==> config.mk <==
export PLATFORM = ihp-sg13g2
export DESIGN_NAME = pcs1x_rx_blocklock
export DESIGN_NICKNAME = d
export VERILOG_FILES = /design/src/rtl/pcs1x_rx_blocklock.sv
export SDC_FILE = /design/constraint.sdc
export NUM_CORES = 1
export LEC_CHECK = 0
export ABC_AREA = 1
export BUFFER_PORTS_ARGS = -buffer_cell sg13g2_buf_2
export CAP_MARGIN = 20
export CORE_ASPECT_RATIO = 0.75
export CORE_MARGIN = 20
export CORE_UTILIZATION = 50
export CTS_CLUSTER_SIZE = 5
export DETAILED_ROUTE_END_ITERATION = 8
export PLACE_DENSITY = 0.75
export SYNTH_ARGS = -nofsm -noshare
export SYNTH_HDL_FRONTEND = slang
export SYNTH_SLANG_ARGS = --single-unit
==> constraint.sdc <==
create_clock -name clkpma_rx -period 1.4 [get_ports clkpma_rx]
set_clock_uncertainty 0.2 [all_clocks]
set_input_delay 0.14 -clock clkpma_rx [delete_from_list [all_inputs] [get_ports clkpma_rx]]
set_output_delay 0.14 -clock clkpma_rx [all_outputs]
set_load 0.01 [all_outputs]
==> src/rtl/pcs1x_rx_blocklock.sv <==
// 64b/66b sync-header block-lock FSM for one rx PCS lane; requests gearbox bit slips and reports lock.
// Latency: decision on the header strobed in cycle N is visible on the registered outputs in cycle N+1.
// Backpressure: none; a header is consumed on every in_sh_valid strobe and there is no ready signal.
module pcs1x_rx_blocklock #(
  parameter int SH_CNT_MAX   = 64,
  parameter int SH_INVLD_MAX = 16,
  parameter int SLIP_WAIT    = 4,
  parameter int ERRCNT_W     = 16
) (
  input  logic                clkpma_rx,
  input  logic                reset_rx,
  input  logic                in_enable,
  input  logic                in_sh_valid,
  input  logic [1:0]          in_sh,
  output logic                out_block_lock,
  output logic                out_slip,
  output logic                out_lock_lost,
  output logic [ERRCNT_W-1:0] out_sh_err_cnt
);

  localparam int SH_W   = $clog2(SH_CNT_MAX + 1);
  localparam int INV_W  = $clog2(SH_INVLD_MAX + 1);
  localparam int WAIT_W = $clog2(SLIP_WAIT + 1);

  localparam logic [SH_W-1:0]   SH_LAST   = SH_W'(SH_CNT_MAX);
  localparam logic [INV_W-1:0]  INV_LAST  = INV_W'(SH_INVLD_MAX);
  localparam logic [WAIT_W-1:0] WAIT_LAST = WAIT_W'(SLIP_WAIT);

  typedef enum logic [1:0] {
    ST_HUNT   = 2'd0,
    ST_SLIP_W = 2'd1,
    ST_LOCKED = 2'd2
  } state_t;

  state_t              state_q, state_d;
  logic [SH_W-1:0]     sh_cnt_q, sh_cnt_d;
  logic [INV_W-1:0]    invld_cnt_q, invld_cnt_d;
  logic [WAIT_W-1:0]   wait_cnt_q, wait_cnt_d;
  logic [ERRCNT_W-1:0] err_cnt_q, err_cnt_d;
  logic                lock_q, lock_d;
  logic                slip_q, slip_d;
  logic                lost_q, lost_d;

  // A header is good only when its two bits differ (01 or 10).
  logic                sh_ok;
  logic [SH_W-1:0]     sh_inc;
  logic [INV_W-1:0]    invld_inc;
  logic [WAIT_W-1:0]   wait_inc;
  logic                err_sat;

  assign sh_ok     = in_sh[1] ^ in_sh[0];
  assign sh_inc    = sh_cnt_q + SH_W'(1);
  assign invld_inc = invld_cnt_q + INV_W'(1);
  assign wait_inc  = wait_cnt_q + WAIT_W'(1);
  assign err_sat   = &err_cnt_q;

  // Next-state, counter and pulse decode; enable low forces the hunt state but keeps the error count.
  always_comb begin
    state_d     = state_q;
    sh_cnt_d    = sh_cnt_q;
    invld_cnt_d = invld_cnt_q;
    wait_cnt_d  = wait_cnt_q;
    err_cnt_d   = err_cnt_q;
    slip_d      = 1'b0;
    lost_d      = 1'b0;

    if (!in_enable) begin
      state_d     = ST_HUNT;
      sh_cnt_d    = '0;
      invld_cnt_d = '0;
      wait_cnt_d  = '0;
    end else if (in_sh_valid) begin
      case (state_q)
        ST_HUNT: begin
          if (!sh_ok) begin
            // Misaligned: ask for a one-bit slip and let the gearbox settle.
            slip_d     = 1'b1;
            sh_cnt_d   = '0;
            wait_cnt_d = '0;
            state_d    = ST_SLIP_W;
          end else if (sh_inc == SH_LAST) begin
            sh_cnt_d = '0;
            state_d  = ST_LOCKED;
          end else begin
            sh_cnt_d = sh_inc;
          end
        end

        ST_SLIP_W: begin
          // Headers here straddle the realignment and carry no information.
          if (wait_inc == WAIT_LAST) begin
            wait_cnt_d = '0;
            state_d    = ST_HUNT;
          end else begin
            wait_cnt_d = wait_inc;
          end
        end

        ST_LOCKED: begin
          sh_cnt_d = sh_inc;
          if (!sh_ok) begin
            invld_cnt_d = invld_inc;
            if (!err_sat) begin
              err_cnt_d = err_cnt_q + ERRCNT_W'(1);
            end
          end
          // Too many bad headers beats a window end landing on the same strobe.
          if (!sh_ok && (invld_inc == INV_LAST)) begin
            slip_d      = 1'b1;
            lost_d      = 1'b1;
            sh_cnt_d    = '0;
            invld_cnt_d = '0;
            wait_cnt_d  = '0;
            state_d     = ST_SLIP_W;
          end else if (sh_inc == SH_LAST) begin
            sh_cnt_d    = '0;
            invld_cnt_d = '0;
          end
        end

        default: begin
          state_d     = ST_HUNT;
          sh_cnt_d    = '0;
          invld_cnt_d = '0;
          wait_cnt_d  = '0;
        end
      endcase
    end

    lock_d = (state_d == ST_LOCKED);
  end

  // State, counters and registered outputs; reset also clears the sticky error count.
  always_ff @(posedge clkpma_rx) begin
    if (reset_rx) begin
      state_q     <= ST_HUNT;
      sh_cnt_q    <= '0;
      invld_cnt_q <= '0;
      wait_cnt_q  <= '0;
      err_cnt_q   <= '0;
      lock_q      <= 1'b0;
      slip_q      <= 1'b0;
      lost_q      <= 1'b0;
    end else begin
      state_q     <= state_d;
      sh_cnt_q    <= sh_cnt_d;
      invld_cnt_q <= invld_cnt_d;
      wait_cnt_q  <= wait_cnt_d;
      err_cnt_q   <= err_cnt_d;
      lock_q      <= lock_d;
      slip_q      <= slip_d;
      lost_q      <= lost_d;
    end
  end

  assign out_block_lock = lock_q;
  assign out_slip       = slip_q;
  assign out_lock_lost  = lost_q;
  assign out_sh_err_cnt = err_cnt_q;

endmodule

# Word level (Yosys, flattened, before mapping)
# Index checks and enable logic that the tools add are counted.
[op_classes]
mux = 22
n_addsub = 4
n_eq_ne = 9
reduce_logical = 12
bitwise = 8
[op_table]
columns = ["operator", "count"]
rows = [
  ["$mux 7", 3],
  ["$pmux 7 s3", 1],
  ["$add 16x1->16 const B", 1],
  ["$reduce_and 16->1", 1],
  ["$mux 5", 3],
  ["$mux 2", 6],
  ["$pmux 5 s2", 1],
  ["$mux 3", 3],
  ["$pmux 3 s3", 1],
  ["$add 7x1->7 const B", 1],
  ["$eq 7x7->1 const B", 1],
  ["$not 1->1", 7],
  ["$pmux 2 s3", 1],
  ["$reduce_and 3->1", 2],
  ["$add 5x1->5 const B", 1],
  ["$eq 5x5->1 const B", 1],
  ["$reduce_and 5->1", 1],
  ["$eq 2x2->1 const B", 2],
  ["$ne 2x2->1 const B", 2],
  ["$ne 4x4->1 const B", 1],
  ["$reduce_or 2->1", 2],
  ["$reduce_or 4->1", 1],
  ["$add 3x1->3 const B", 1],
  ["$eq 3x3->1 const B", 1],
  ["9 further kinds", 10],
]
[word_totals]
wordCells = 63
ff_bits = 36
input_bits = 6

# Longest topological paths before layout
# Gate-level depths: netlist (run 1).
[logic_depth]
word_depth = 8
depth_mapped = 11
mapped_depth_nobuf = 11

# Worst setup path after synthesis (run 1)
# No wires, ideal clock.
[synth_timing]
kind = "reg-to-reg"
start = "reg err_cnt_q[0] (netlist: out_sh_err_cnt[0])"
end = "reg err_cnt_q[11] (netlist: out_sh_err_cnt[11])"
path_buffers = 2
setup_ns = 0.118
setup_slack_ns = -0.090
t_arrival_ns = 1.172
period_less_slack_ns = 1.490
stages_incl_launch_ff = 12
cell_sequence = "dfrbpq_1 -> nand2_2 -> nor3_2 -> nand4_1 -> nor3_2 -> nand4_1 -> buf_4 -> nand2_2 -> buf_8 -> nor2b_1 -> nor2b_1 -> nor2_1"
[synth_between]
elab_chain_len = 3
[synth_rtl]
columns = ["element", "line", "rtl"]
rows = [
  ["from (decl)", "39", "logic [ERRCNT_W-1:0] err_cnt_q, err_cnt_d;"],
  ["from (signal assigned)", "149", "err_cnt_q <= err_cnt_d;"],
  ["parallel branches: the longest is 3 deep, another holds $add 16x1->16", "-", ""],
]
# Several ways; the timed one is not identified.
# A chain may end at the register's enable or synchronous reset.

# Worst setup path in the final report (run 1)
[layout_timing]
start = "reg err_cnt_q[0] (netlist: out_sh_err_cnt[0])"
end = "reg err_cnt_q[5] (netlist: out_sh_err_cnt[5])"
# The elaborated chain is that of the path after synthesis.

==> results of run 1 <==
==> layer usage <==
| metal | up-vias | share of wire (%) |
|---|---|---|
| Metal5 | - | 0 |
| Metal4 | 0 | 1.3 |
| Metal3 | 22 | 44 |
| Metal2 | 807 | 54 |
| Metal1 | 1007 | - |
==> per-stage QoR <==
stage	setup TNS, ns	util, %	instances
finish	-1.39	71.6	359
detailed placement	-1.69	64.5	333
global placement	-0.0943	64.5	333
CTS	-1.26	69.4	354
floorplan	-0.583	-	276
global route	-3.20	71.6	359
==> kinds of logic (layout without fill, tap and decap cells) <==
| family | after synthesis | in the layout | share of synthesized area (%) |
|---|---|---|---|
| buffers and inverters | 40 | 123 | 7.41 |
| AO/OA/AOI/OAI | 34 | 34 | 9.48 |
| flip-flops | 36 | 36 | 50.3 |
| AND/OR/NAND/NOR | 124 | 124 | 30.1 |
| XOR/XNOR | 6 | 6 | 2.49 |
| other | 1 | 36 | 0.207 |
==> how the worst max path moves through the flow <==
stage,startpoint,slack [ns],cells past startpoint,endpoint
final,out_sh_err_cnt[0],-0.11,10,out_sh_err_cnt[5]
after global routing,out_sh_err_cnt[0],-0.21,10,out_sh_err_cnt[15]
after CTS,out_sh_err_cnt[0],-0.1,11,out_sh_err_cnt[14]
after detailed placement,out_sh_err_cnt[1],-0.13,9,out_sh_err_cnt[5]
after global placement,out_sh_err_cnt[1],-0.05,11,out_sh_err_cnt[14]
after floorplan,out_sh_err_cnt[0],-0.06,11,out_sh_err_cnt[11]
==> state kept, by name (all words and copies together), names as in the netlist <==
signal and cells:
invld_cnt_q 5, out_block_lock 1, out_lock_lost 1, out_sh_err_cnt 16, out_slip 1, sh_cnt_q 7, state_q 2, wait_cnt_q 3
==> cell type report <==
cell class,instances,area [um^2]
fillers,329,1870
flip-flops and latches,36,1770
inverters,34,192
repair buffers,73,680
tie cells,36,261
multi-input cells,164,1620
clock buffers,12,152
clock inverters,4,21.8
==> synth_stat cells <==
library cell	number
nor3_1	9
nand3_1	23
nor2_1	22
dfrbpq_1	36
nor3_2	2
or2_1	1
a21oi_2	1
a21oi_1	20
buf_1	3
tiehi	1
xnor2_1	5
o21ai_1	9
a21o_1	2
and3_1	1
nand2_2	2
buf_8	1
nand2b_1	5
inv_1	34
nand3b_1	1
nand2_1	36
a221oi_1	2
and2_1	4
buf_4	2
nand4_1	5
nor2b_1	13
xor2_1	1
==> cells in the final DEF, fill, tap and decap left out, drive strengths merged <==
cell type,n
nand4,5
nand2,38
a221oi,2
nor2,22
dfrbpq,36
and2,4
o21ai,9
tiehi,36
xnor2,5
nor3,11
buf,82
a21o,2
nand3b,1
a21oi,21
dlygate4sd3,3
nor2b,13
nand2b,5
and3,1
or2,1
nand3,23
inv,38
xor2,1
==> repair_timing <==
| item | CTS | global route |
|---|---|---|
| setup buffers | 2 | 5 |
| hold buffers | 3 | 0 |
| endpoints found under the setup margin | 16 | 32 |
| endpoints found under the hold margin | 6 | 0 |
| pin swaps | 2 | 9 |
| resized for setup | 17 | 31 |
==> power by group through the flow <==
stage,logic [mW],registers [mW],clock network [mW]
after floorplan,0.0515,1.42,0
after global placement,0.0769,1.42,0
after detailed placement,0.0781,1.42,0
after CTS,0.0843,1.40,0.542
after global routing,0.108,1.40,0.583
final,0.0964,1.40,0.526
==> critical path: stages (launching register included) <==
cell      delay, ns
dfrbpq_2       0.19
nand2_2        0.06
nor3_2         0.11
nand4_1        0.17
nor3_2         0.12
nand4_1        0.13
buf_2          0.12
nand2_2        0.06
buf_8          0.09
nand2_2        0.06
a21oi_2        0.06
==> metrics.md, run 1 <==
| Metric | Value |
|---|---|
| Total power after layout | 2.02 mW |
| R2r worst-path depth | 10 |
| Worst slack at placement | -0.134 ns |
| Final ANT Viol Nets | 0 |
| Row cnt | 18 |
| RSZ-0062 raised after global routing | yes |
| WL Metal4 | 87 um |
| Share of cells above drive strength 1 | 25.9% |
| Clk buf depth | 2 |
| Vias/cell | 5.11 |
| Final RePlAce weighted congestion | 0.479 |
| Final Hold Fails | 0 |
| CP required | 1.30 ns |
| PD cells | 431 nW/um^2 |
| Drc violations | 0 |
| Synthesized flop and latch total | 36 |
| DRC marker count from the first detailed-route iteration | 61 |
| WL/cell | 18.6 um |
| Most used routing layer | Metal2 |
| Clock group share of total power | 26.0% |
| H-tree levels | 3 |
| Post-DP HPWL | 4880 um |
| Clock Sinks | 36 |
| Fin area | 4700 um^2 |
| Sequential share of the synthesized area | 50.3% |
| Vias in the first global route | 1839 |
| Worst setup margin | -0.105 ns |
| Worst-Margin Slew | 0.231 ns |
| Hold path depth | 4 |
| DR pass1 iterations | 4 |
| Routing usage on Metal2 | 14.4% |
| Grt Metal4 use | 0% |
| Initial antenna violation count | 0 |
| Setup crit end kind | flip-flop |
| Top-level I/O count | 25 |
| Crit Path Max Fanout | 5 |
| Synth cell types | 26 |
| FF-to-FF Start | out_sh_err_cnt[0] |
| Min Hold Slack | 0.0572 ns |
| Sw Ratio | 15.9% |
| Mapped Area | 3500 um^2 |
| Reg power frac | 69.2% |
| Status | complete, but fails checks |
| CP Class | flip-flop to flip-flop |
| Max-cap violations | 0 |
| Largest cells by area after synthesis | dfrbpq_1, nand2_1, nand3_1, inv_1, a21oi_1 |
| Metal3 GRT Util | 10.1% |
| Routed WL | 6660 um |
| Logic pwr share | 4.8% |
| Ys Warns | 1 |
| Wl on Metal2 | 3620 um |
| Leak | 138 nW |
| Mean post-synth cell area | 14.5 um^2 |
| Power Internal | 1.70 mW |
| HP Class | primary input to flip-flop |
| Clock Latency Late Sink | 0.23 ns |
| Synthesized instance count | 241 |
| Die Width | 137 um |
| Initial Utilization | 53.4% |
| Global-route wire length before repair | 10300 um |
| Slew Viols, Final | 0 |
| FF-to-FF End | out_sh_err_cnt[5] |
| Metal3 WL | 2950 um |
| CP Launch Type | flip-flop |
| Fmax | 664 MHz |
| # diodes | 0 |
| Worst hold endpoint | sh_cnt_q[0] |
| # setup viols final | 16 |
| GRT overflow | 0 |
| Worst reg2reg setup slack | -0.11 ns |
| Core Footprint | 6560 um^2 |
| IR drop worst, VDD | 2930 uV |
| Post-synth top area share | 50.3% |
| Die ar. | 15400 um^2 |
| Num CTS Buffers | 9 |
| Placed Area | 4230 um^2 |
| Tcrit/Tclk final | 108% |
| Tap cells | 0 |
| Min cycle time layout | 1.51 ns |
| Clk pin slew, worst setup/hold paths | 0.04 ns |
| CTS tree | built |
| Chip height | 112 um |
| Switching Power | 0.323 mW |
| Total GRT Usage | 6.02% |
| Total number of vias | 1836 |
| CTS Root Cell | buf_4 |
| Failing checks | setup timing |
| Area Overhead vs Synth | 34.1% |
| Hold wc startpoint | in_sh_valid |
| Slew headroom | 90.8% |
| Synth area leader | dfrbpq_1 |
| Port buffer count | 24 |
| Final Net Count | 360 |
| Worst EP arrival | 1.40 ns |
| Max-fanout violation count | 0 |
| Largest net degree at the start of global routing | 9 |
Power figures use the tool's default switching activity.
==> run 2: changes to the inputs <==
--- a/config.mk
+++ b/config.mk
@@ -9,11 +9,10 @@
 export BUFFER_PORTS_ARGS = -buffer_cell sg13g2_buf_2
 export CAP_MARGIN = 20
 export CORE_ASPECT_RATIO = 0.75
-export CORE_MARGIN = 20
-export CORE_UTILIZATION = 50
+export CORE_UTILIZATION = 52
 export CTS_CLUSTER_SIZE = 5
 export DETAILED_ROUTE_END_ITERATION = 8
-export PLACE_DENSITY = 0.75
+export PLACE_DENSITY = 0.77
 export SYNTH_ARGS = -nofsm -noshare
 export SYNTH_HDL_FRONTEND = slang
 export SYNTH_SLANG_ARGS = --single-unit
==> metrics.md, run 2 (same netlist as run 1, synthesis figures left out) <==
| Metric | Value |
|---|---|
| Status | complete, but fails checks (unchanged) |
| Failing checks | setup timing (unchanged) |
| CTS Root Cell | buf_4 (unchanged) |
| Sw Ratio | 15.5% (was 15.9%) |
| Chip height | 106 um (was 112 um) |
| Worst slack at placement | -0.0739 ns (was -0.134 ns) |
| Core Footprint | 6400 um^2 (was 6560 um^2) |
| Row cnt | 18 (unchanged) |
| Clock group share of total power | 25.7% (was 26.0%) |
| Worst setup margin | -0.126 ns (was -0.105 ns) |
| Worst-Margin Slew | 0.250 ns (was 0.231 ns) |
| Largest net degree at the start of global routing | 9 (unchanged) |
| Leak | 133 nW (was 138 nW) |
| Total number of vias | 1940 (was 1836) |
| CTS tree | built (unchanged) |
| Min Hold Slack | 0.0546 ns (was 0.0572 ns) |
| Wl on Metal2 | 3650 um (was 3620 um) |
| WL/cell | 18.5 um (was 18.6 um) |
| Vias in the first global route | 1901 (was 1839) |
| Drc violations | 0 (unchanged) |
| Slew headroom | 90.0% (was 90.8%) |
| Logic pwr share | 4.6% (was 4.8%) |
| # setup viols final | 16 (unchanged) |
| Initial antenna violation count | 0 (unchanged) |
| RSZ-0062 raised after global routing | yes (unchanged) |
| Vias/cell | 5.26 (was 5.11) |
| Share of cells above drive strength 1 | 22.8% (was 25.9%) |
| Clk pin slew, worst setup/hold paths | 0.05 ns (was 0.04 ns) |
| Switching Power | 0.312 mW (was 0.323 mW) |
| Num CTS Buffers | 9 (unchanged) |
| DRC marker count from the first detailed-route iteration | 66 (was 61) |
| Final Net Count | 370 (was 360) |
| Routed WL | 6820 um (was 6660 um) |
| H-tree levels | 3 (unchanged) |
| Power Internal | 1.70 mW (about the same) |
| Tcrit/Tclk final | 109% (was 108%) |
| Commonest non-fill, non-tap cells in the layout | buf_1, tiehi, inv_1 (unchanged) |
| Clock Sinks | 36 (unchanged) |
| # diodes | 0 (unchanged) |
| Area Overhead vs Synth | 34.9% (was 34.1%) |
| Initial Utilization | 54.7% (was 53.4%) |
| Most common cell after layout, fill and taps aside | buf_1 (unchanged) |
| Crit Path Max Fanout | 2 (was 5) |
| Clock Latency Late Sink | 0.22 ns (was 0.23 ns) |
| Reg power frac | 69.7% (was 69.2%) |
| Post-DP HPWL | 4770 um (was 4880 um) |
| PD cells | 425 nW/um^2 (was 431 nW/um^2) |
| Top-level I/O count | 25 (unchanged) |
| Max FFs per register | 16 (unchanged) |
| Die Width | 130 um (was 137 um) |
| Port buffer count | 24 (unchanged) |
| Worst EP arrival | 1.43 ns (was 1.40 ns) |
| Final ANT Viol Nets | 0 (unchanged) |
| Metal3 WL | 3070 um (was 2950 um) |
| Final Hold Fails | 0 (unchanged) |
| Max-cap violations | 0 (unchanged) |
| DR pass1 iterations | 4 (unchanged) |
| Slew Viols, Final | 0 (unchanged) |
| Die ar. | 13800 um^2 (was 15400 um^2) |
| Fmax | 655 MHz (was 664 MHz) |
| WL Metal4 | 107 um (was 87 um) |
| Global-route wire length before repair | 10500 um (was 10300 um) |
| CP required | 1.30 ns (about the same) |
| Min cycle time layout | 1.53 ns (was 1.51 ns) |
| CP Class | flip-flop to flip-flop (unchanged) |
| Total power after layout | 2.01 mW (was 2.02 mW) |
| CP Launch Type | flip-flop (unchanged) |
| Tap cells | 0 (unchanged) |
| GRT overflow | 0 (unchanged) |
| Max-fanout violation count | 0 (unchanged) |
| Setup crit end kind | flip-flop (unchanged) |
| Clk buf depth | 2 (unchanged) |
| Total GRT Usage | 6.75% (was 6.02%) |
| IR drop worst, VDD | 6870 uV (was 2930 uV) |
| Final RePlAce weighted congestion | 0.470 (was 0.479) |
| HP Class | primary input to flip-flop (unchanged) |
## run 2: cell count changes in the layout (fill, tap and decap cells not counted), moves of 2 or more
cell,previous run,this run
buf_1,37,49
nand2_1,21,24
nand2_2,17,14
nor3_1,6,8
nor3_2,5,3
## run 2: path summary, 6_finish.rpt
check | start | endpoint | slack, ns | depth (start not counted)
worst min register to register | wait_cnt_q[2] | wait_cnt_q[2] | 0.08 | 1
worst min-delay path | in_sh_valid | sh_cnt_q[0] | 0.05 | 4
worst max register to register | out_sh_err_cnt[1] | out_sh_err_cnt[14] | -0.13 | 12
worst max-delay path | out_sh_err_cnt[1] | out_sh_err_cnt[14] | -0.13 | 12
## run 2: per-layer routing
layer | vias to the layer above | GRT usage (%) | share of wire (%)
Metal1 | 1030 | - | -
Metal2 | 884 | 16.3 | 53
Metal3 | 26 | 11.4 | 45
Metal4 | 0 | 0 | 1.6
Metal5 | - | 0 | 0
## run 2: power groups by stage
stage	Combinational, mW	Clock (mW)	Sequential [mW]
CTS	0.0861	0.528	1.40
global placement	0.0791	0	1.42
global route	0.104	0.571	1.40
floorplan	0.0515	0	1.42
finish	0.0925	0.517	1.40
detailed placement	0.0800	0	1.42
## run 2: repair_timing
item / 4_1_cts / 5_1_grt
pin swaps: 1 / 10
hold endpoints to repair: 4 / 1
hold buffers: 3 / 1
setup endpoints to repair: 15 / 35
setup buffers: 11 / 7
resized for setup: 15 / 23
## run 2: through the flow
| stage | instances | cell area (um^2) | setup TNS, ns | utilization, % |
|---|---|---|---|---|
| floorplan | 276 | 3760 | -0.583 | - |
| global placement | 333 | 4230 | -0.172 | 66.1 |
| detailed placement | 333 | 4230 | -0.701 | 66.1 |
| CTS | 363 | 4590 | -0.479 | 71.7 |
| global route | 369 | 4720 | -3.07 | 73.8 |
| finish | 369 | 4720 | -0.889 | 73.8 |
## run 2: final cells by class
cell class,count,area [um^2]
tie,36,261
timing repair buffer,83,735
multi-input combinational,164,1590
fill,277,1680
sequential,36,1770
inverter,34,191
clock buffer,12,152
clock inverter,4,21.8
## run 2: worst max-delay path: stages (launching register included)
cell,delay (ns)
dfrbpq_2,0.19
nand2_2,0.06
nor3_2,0.09
buf_2,0.10
nand3_1,0.09
nor2b_1,0.08
nand3_1,0.12
nor2b_1,0.12
nand3_1,0.11
buf_1,0.09
nand2b_1,0.04
nand2_1,0.05
nor2_1,0.07
==> run 3: changes to the inputs <==
==> constraint.sdc (replaced) <==
create_clock -name clkpma_rx -period 1.4 [get_ports clkpma_rx]
set_clock_uncertainty 0.2 [all_clocks]
set_input_delay 0.14 -clock clkpma_rx [delete_from_list [all_inputs] [get_ports clkpma_rx]]
set_output_delay 0.14 -clock clkpma_rx [all_outputs]
set_load 0.005 [all_outputs]
==> metrics.md, run 3 (same netlist as run 1, synthesis figures left out) <==
| Metric | Value |
|---|---|
| Total GRT Usage | 6.90% (was 6.75%) |
| Min cycle time layout | 1.61 ns (was 1.53 ns) |
| Fmax | 621 MHz (was 655 MHz) |
| R2r worst-path depth | 12 (unchanged) |
| Crit Path Max Fanout | 7 (was 2) |
| Num CTS Buffers | 9 (unchanged) |
| Area Overhead vs Synth | 37.8% (was 34.9%) |
| HP Class | primary input to flip-flop (unchanged) |
| Final ANT Viol Nets | 0 (unchanged) |
| Share of cells above drive strength 1 | 21.4% (was 22.8%) |
| Total number of vias | 1962 (was 1940) |
| Worst setup margin | -0.211 ns (was -0.126 ns) |
| Vias in the first global route | 1871 (was 1901) |
| Status | complete, but fails checks (unchanged) |
| Top-level I/O count | 25 (unchanged) |
| CP Class | flip-flop to flip-flop (unchanged) |
| Core Footprint | 6400 um^2 (unchanged) |
| CTS tree | built (unchanged) |
| Initial Utilization | 54.7% (unchanged) |
| Leak | 126 nW (was 133 nW) |
| Final RePlAce weighted congestion | 0.471 (was 0.470) |
| # setup viols final | 18 (was 16) |
| DR pass1 iterations | 4 (unchanged) |
| Row cnt | 18 (unchanged) |
| Reg power frac | 69.4% (was 69.7%) |
| Hold wc startpoint | in_enable (was in_sh_valid) |
| Slew headroom | 90.8% (was 90.0%) |
| WP buf/inv | 3 (was 2) |
| Die ar. | 13800 um^2 (unchanged) |
| Placed Area | 4240 um^2 (was 4230 um^2) |
| IR drop worst, VDD | 4460 uV (was 6870 uV) |
| Worst slack at placement | -0.125 ns (was -0.0739 ns) |
| FF-to-FF Start | out_sh_err_cnt[1] (unchanged) |
| Commonest non-fill, non-tap cells in the layout | buf_1, tiehi, inv_1 (unchanged) |
| # diodes | 0 (unchanged) |
| Global-route wire length before repair | 10700 um (was 10500 um) |
| PD cells | 418 nW/um^2 (was 425 nW/um^2) |
| Clock Latency Late Sink | 0.23 ns (was 0.22 ns) |
| Max-cap violations | 0 (unchanged) |
| Vias/cell | 5.11 (was 5.26) |
| DRC marker count from the first detailed-route iteration | 63 (was 66) |
| CP Launch Type | flip-flop (unchanged) |
| Worst EP arrival | 1.52 ns (was 1.43 ns) |
| Worst path max stage delay | 0.20 ns (was 0.19 ns) |
| Final design utilization | 75.4% (was 73.8%) |
| Slew Viols, Final | 0 (unchanged) |
| Most common cell after layout, fill and taps aside | buf_1 (unchanged) |
| Routed WL | 6930 um (was 6820 um) |
| Hold path depth | 4 (unchanged) |
| Worst-Margin Slew | 0.230 ns (was 0.250 ns) |
| GRT overflow | 0 (unchanged) |
| CTS Root Cell | buf_4 (unchanged) |
| Clock Sinks | 36 (unchanged) |
| Switching Power | 0.318 mW (was 0.312 mW) |
| Largest net degree at the start of global routing | 9 (unchanged) |
| Chip height | 106 um (unchanged) |
| FILL cells | 273 (was 277) |
| Post-DP HPWL | 4780 um (was 4770 um) |
| Worst reg2reg setup slack | -0.21 ns (was -0.13 ns) |
| Logic pwr share | 4.6% (about the same) |
| Fin area | 4830 um^2 (was 4720 um^2) |
| Tcrit/Tclk final | 115% (was 109%) |
| Worst hold endpoint | invld_cnt_q[2] (was sh_cnt_q[0]) |
| Die Width | 130 um (unchanged) |
| WL/cell | 18.1 um (was 18.5 um) |
| Port buffer count | 24 (unchanged) |
| CP required | 1.31 ns (was 1.30 ns) |
| Max-fanout violation count | 0 (unchanged) |
| CP cell instances | nand2_2 > nor3_2 > nand4_1 > buf_1 > nor3_2 > nand4_1 > buf_2 > nand2_2 > buf_8 > nand2_2 > nand2_2 > nor2_2 (was nand2_2 > nor3_2 > buf_2 > nand3_1 > nor2b_1 > nand3_1 > nor2b_1 > nand3_1 > buf_1 > nand2b_1 > nand2_1 > nor2_1) |
| H-tree levels | 3 (unchanged) |
| Initial antenna violation count | 0 (unchanged) |
| Power Internal | 1.70 mW (about the same) |
| Top cell by count, worst path | nand2_2 (was nand3_1) |
| Setup crit end kind | flip-flop (unchanged) |
| FF-to-FF End | out_sh_err_cnt[1] (was out_sh_err_cnt[14]) |
| Final Hold Fails | 0 (unchanged) |
| Final Net Count | 385 (was 370) |
| RSZ-0062 raised after global routing | yes (unchanged) |
| CP max stage cell | dfrbpq_2 (unchanged) |
| Clk pin slew, worst setup/hold paths | 0.05 ns (about the same) |
| Clock group share of total power | 25.9% (was 25.7%) |
| Tap cells | 0 (unchanged) |
| Sw Ratio | 15.8% (was 15.5%) |
| Top Family by Delay on Critical Path | simple AND/OR/NAND/NOR gates (unchanged) |
| Drc violations | 0 (unchanged) |
| Failing checks | setup timing (unchanged) |
| Max FFs per register | 16 (unchanged) |
| Clk buf depth | 2 (unchanged) |
==> run 3: power by group through the flow <==
| stage | clock (mW) | combinational, mW | sequential (mW) |
|---|---|---|---|
| 2_1_floorplan | 0 | 0.0515 | 1.42 |
| 3_3_place_gp | 0 | 0.0786 | 1.42 |
| 3_5_place_dp | 0 | 0.0797 | 1.42 |
| 4_1_cts | 0.536 | 0.0872 | 1.40 |
| 5_1_grt | 0.575 | 0.104 | 1.40 |
| 6_report | 0.523 | 0.0936 | 1.40 |
==> run 3: layer usage <==
metal | share of wire (%) | wire, um | vias up | GRT usage, %
Metal2 | 53 | 3670 | 838 | 18.2
Metal1 | - | - | 1054 | -
Metal5 | 0 | 0 | - | 0
Metal3 | 42 | 2940 | 70 | 10.7
Metal4 | 4.7 | 323 | 0 | 0
==> run 3: what timing repair did <==
action | CTS | global route
setup buffers | 36 | 12
endpoints found under the hold margin | 5 | 1
pin swaps | 5 | 16
setup endpoints to repair | 20 | 34
hold buffers | 3 | 1
resized for setup | 19 | 19
==> run 3: area by class of cell <==
type	count	area, um^2	area share (%)
inverters	34	191	3.95
flip-flops and latches	36	1770	36.7
clock inverters	4	21.8	0.451
repair buffers	98	833	17.2
clock buffers	12	152	3.16
tie cells	36	261	5.41
multi-input cells	164	1600	33.1
==> run 3: worst min-delay path: stages <==
cell and delay [ns]:
buf_2 0.07, nand2_1 0.05, buf_1 0.13, nor3_2 0.07
==> run 3: through the flow <==
| step | std cells | setup TNS, ns | total power, mW | hold slack (ns) |
|---|---|---|---|---|
| floorplan | 276 | -0.443 | 1.47 | 0.0401 |
| global placement | 334 | -0.114 | 1.50 | 0.0687 |
| detailed placement | 334 | -1.47 | 1.50 | 0.0707 |
| CTS | 373 | -1.36 | 2.02 | 0.0408 |
| global route | 384 | -4.58 | 2.08 | 0.0553 |
| finish | 384 | -2.77 | 2.02 | 0.0600 |
==> run 3: how the worst max path moves through the flow <==
stage	slack (ns)	startpoint	to	cells past startpoint
after floorplan	-0.05	out_sh_err_cnt[0]	out_sh_err_cnt[11]	11
after global placement	-0.02	out_sh_err_cnt[3]	out_sh_err_cnt[6]	10
after detailed placement	-0.12	out_sh_err_cnt[3]	out_sh_err_cnt[7]	10
after CTS	-0.11	out_sh_err_cnt[1]	out_sh_err_cnt[3]	10
after global routing	-0.28	out_sh_err_cnt[1]	out_sh_err_cnt[6]	11
final	-0.21	out_sh_err_cnt[1]	out_sh_err_cnt[1]	12
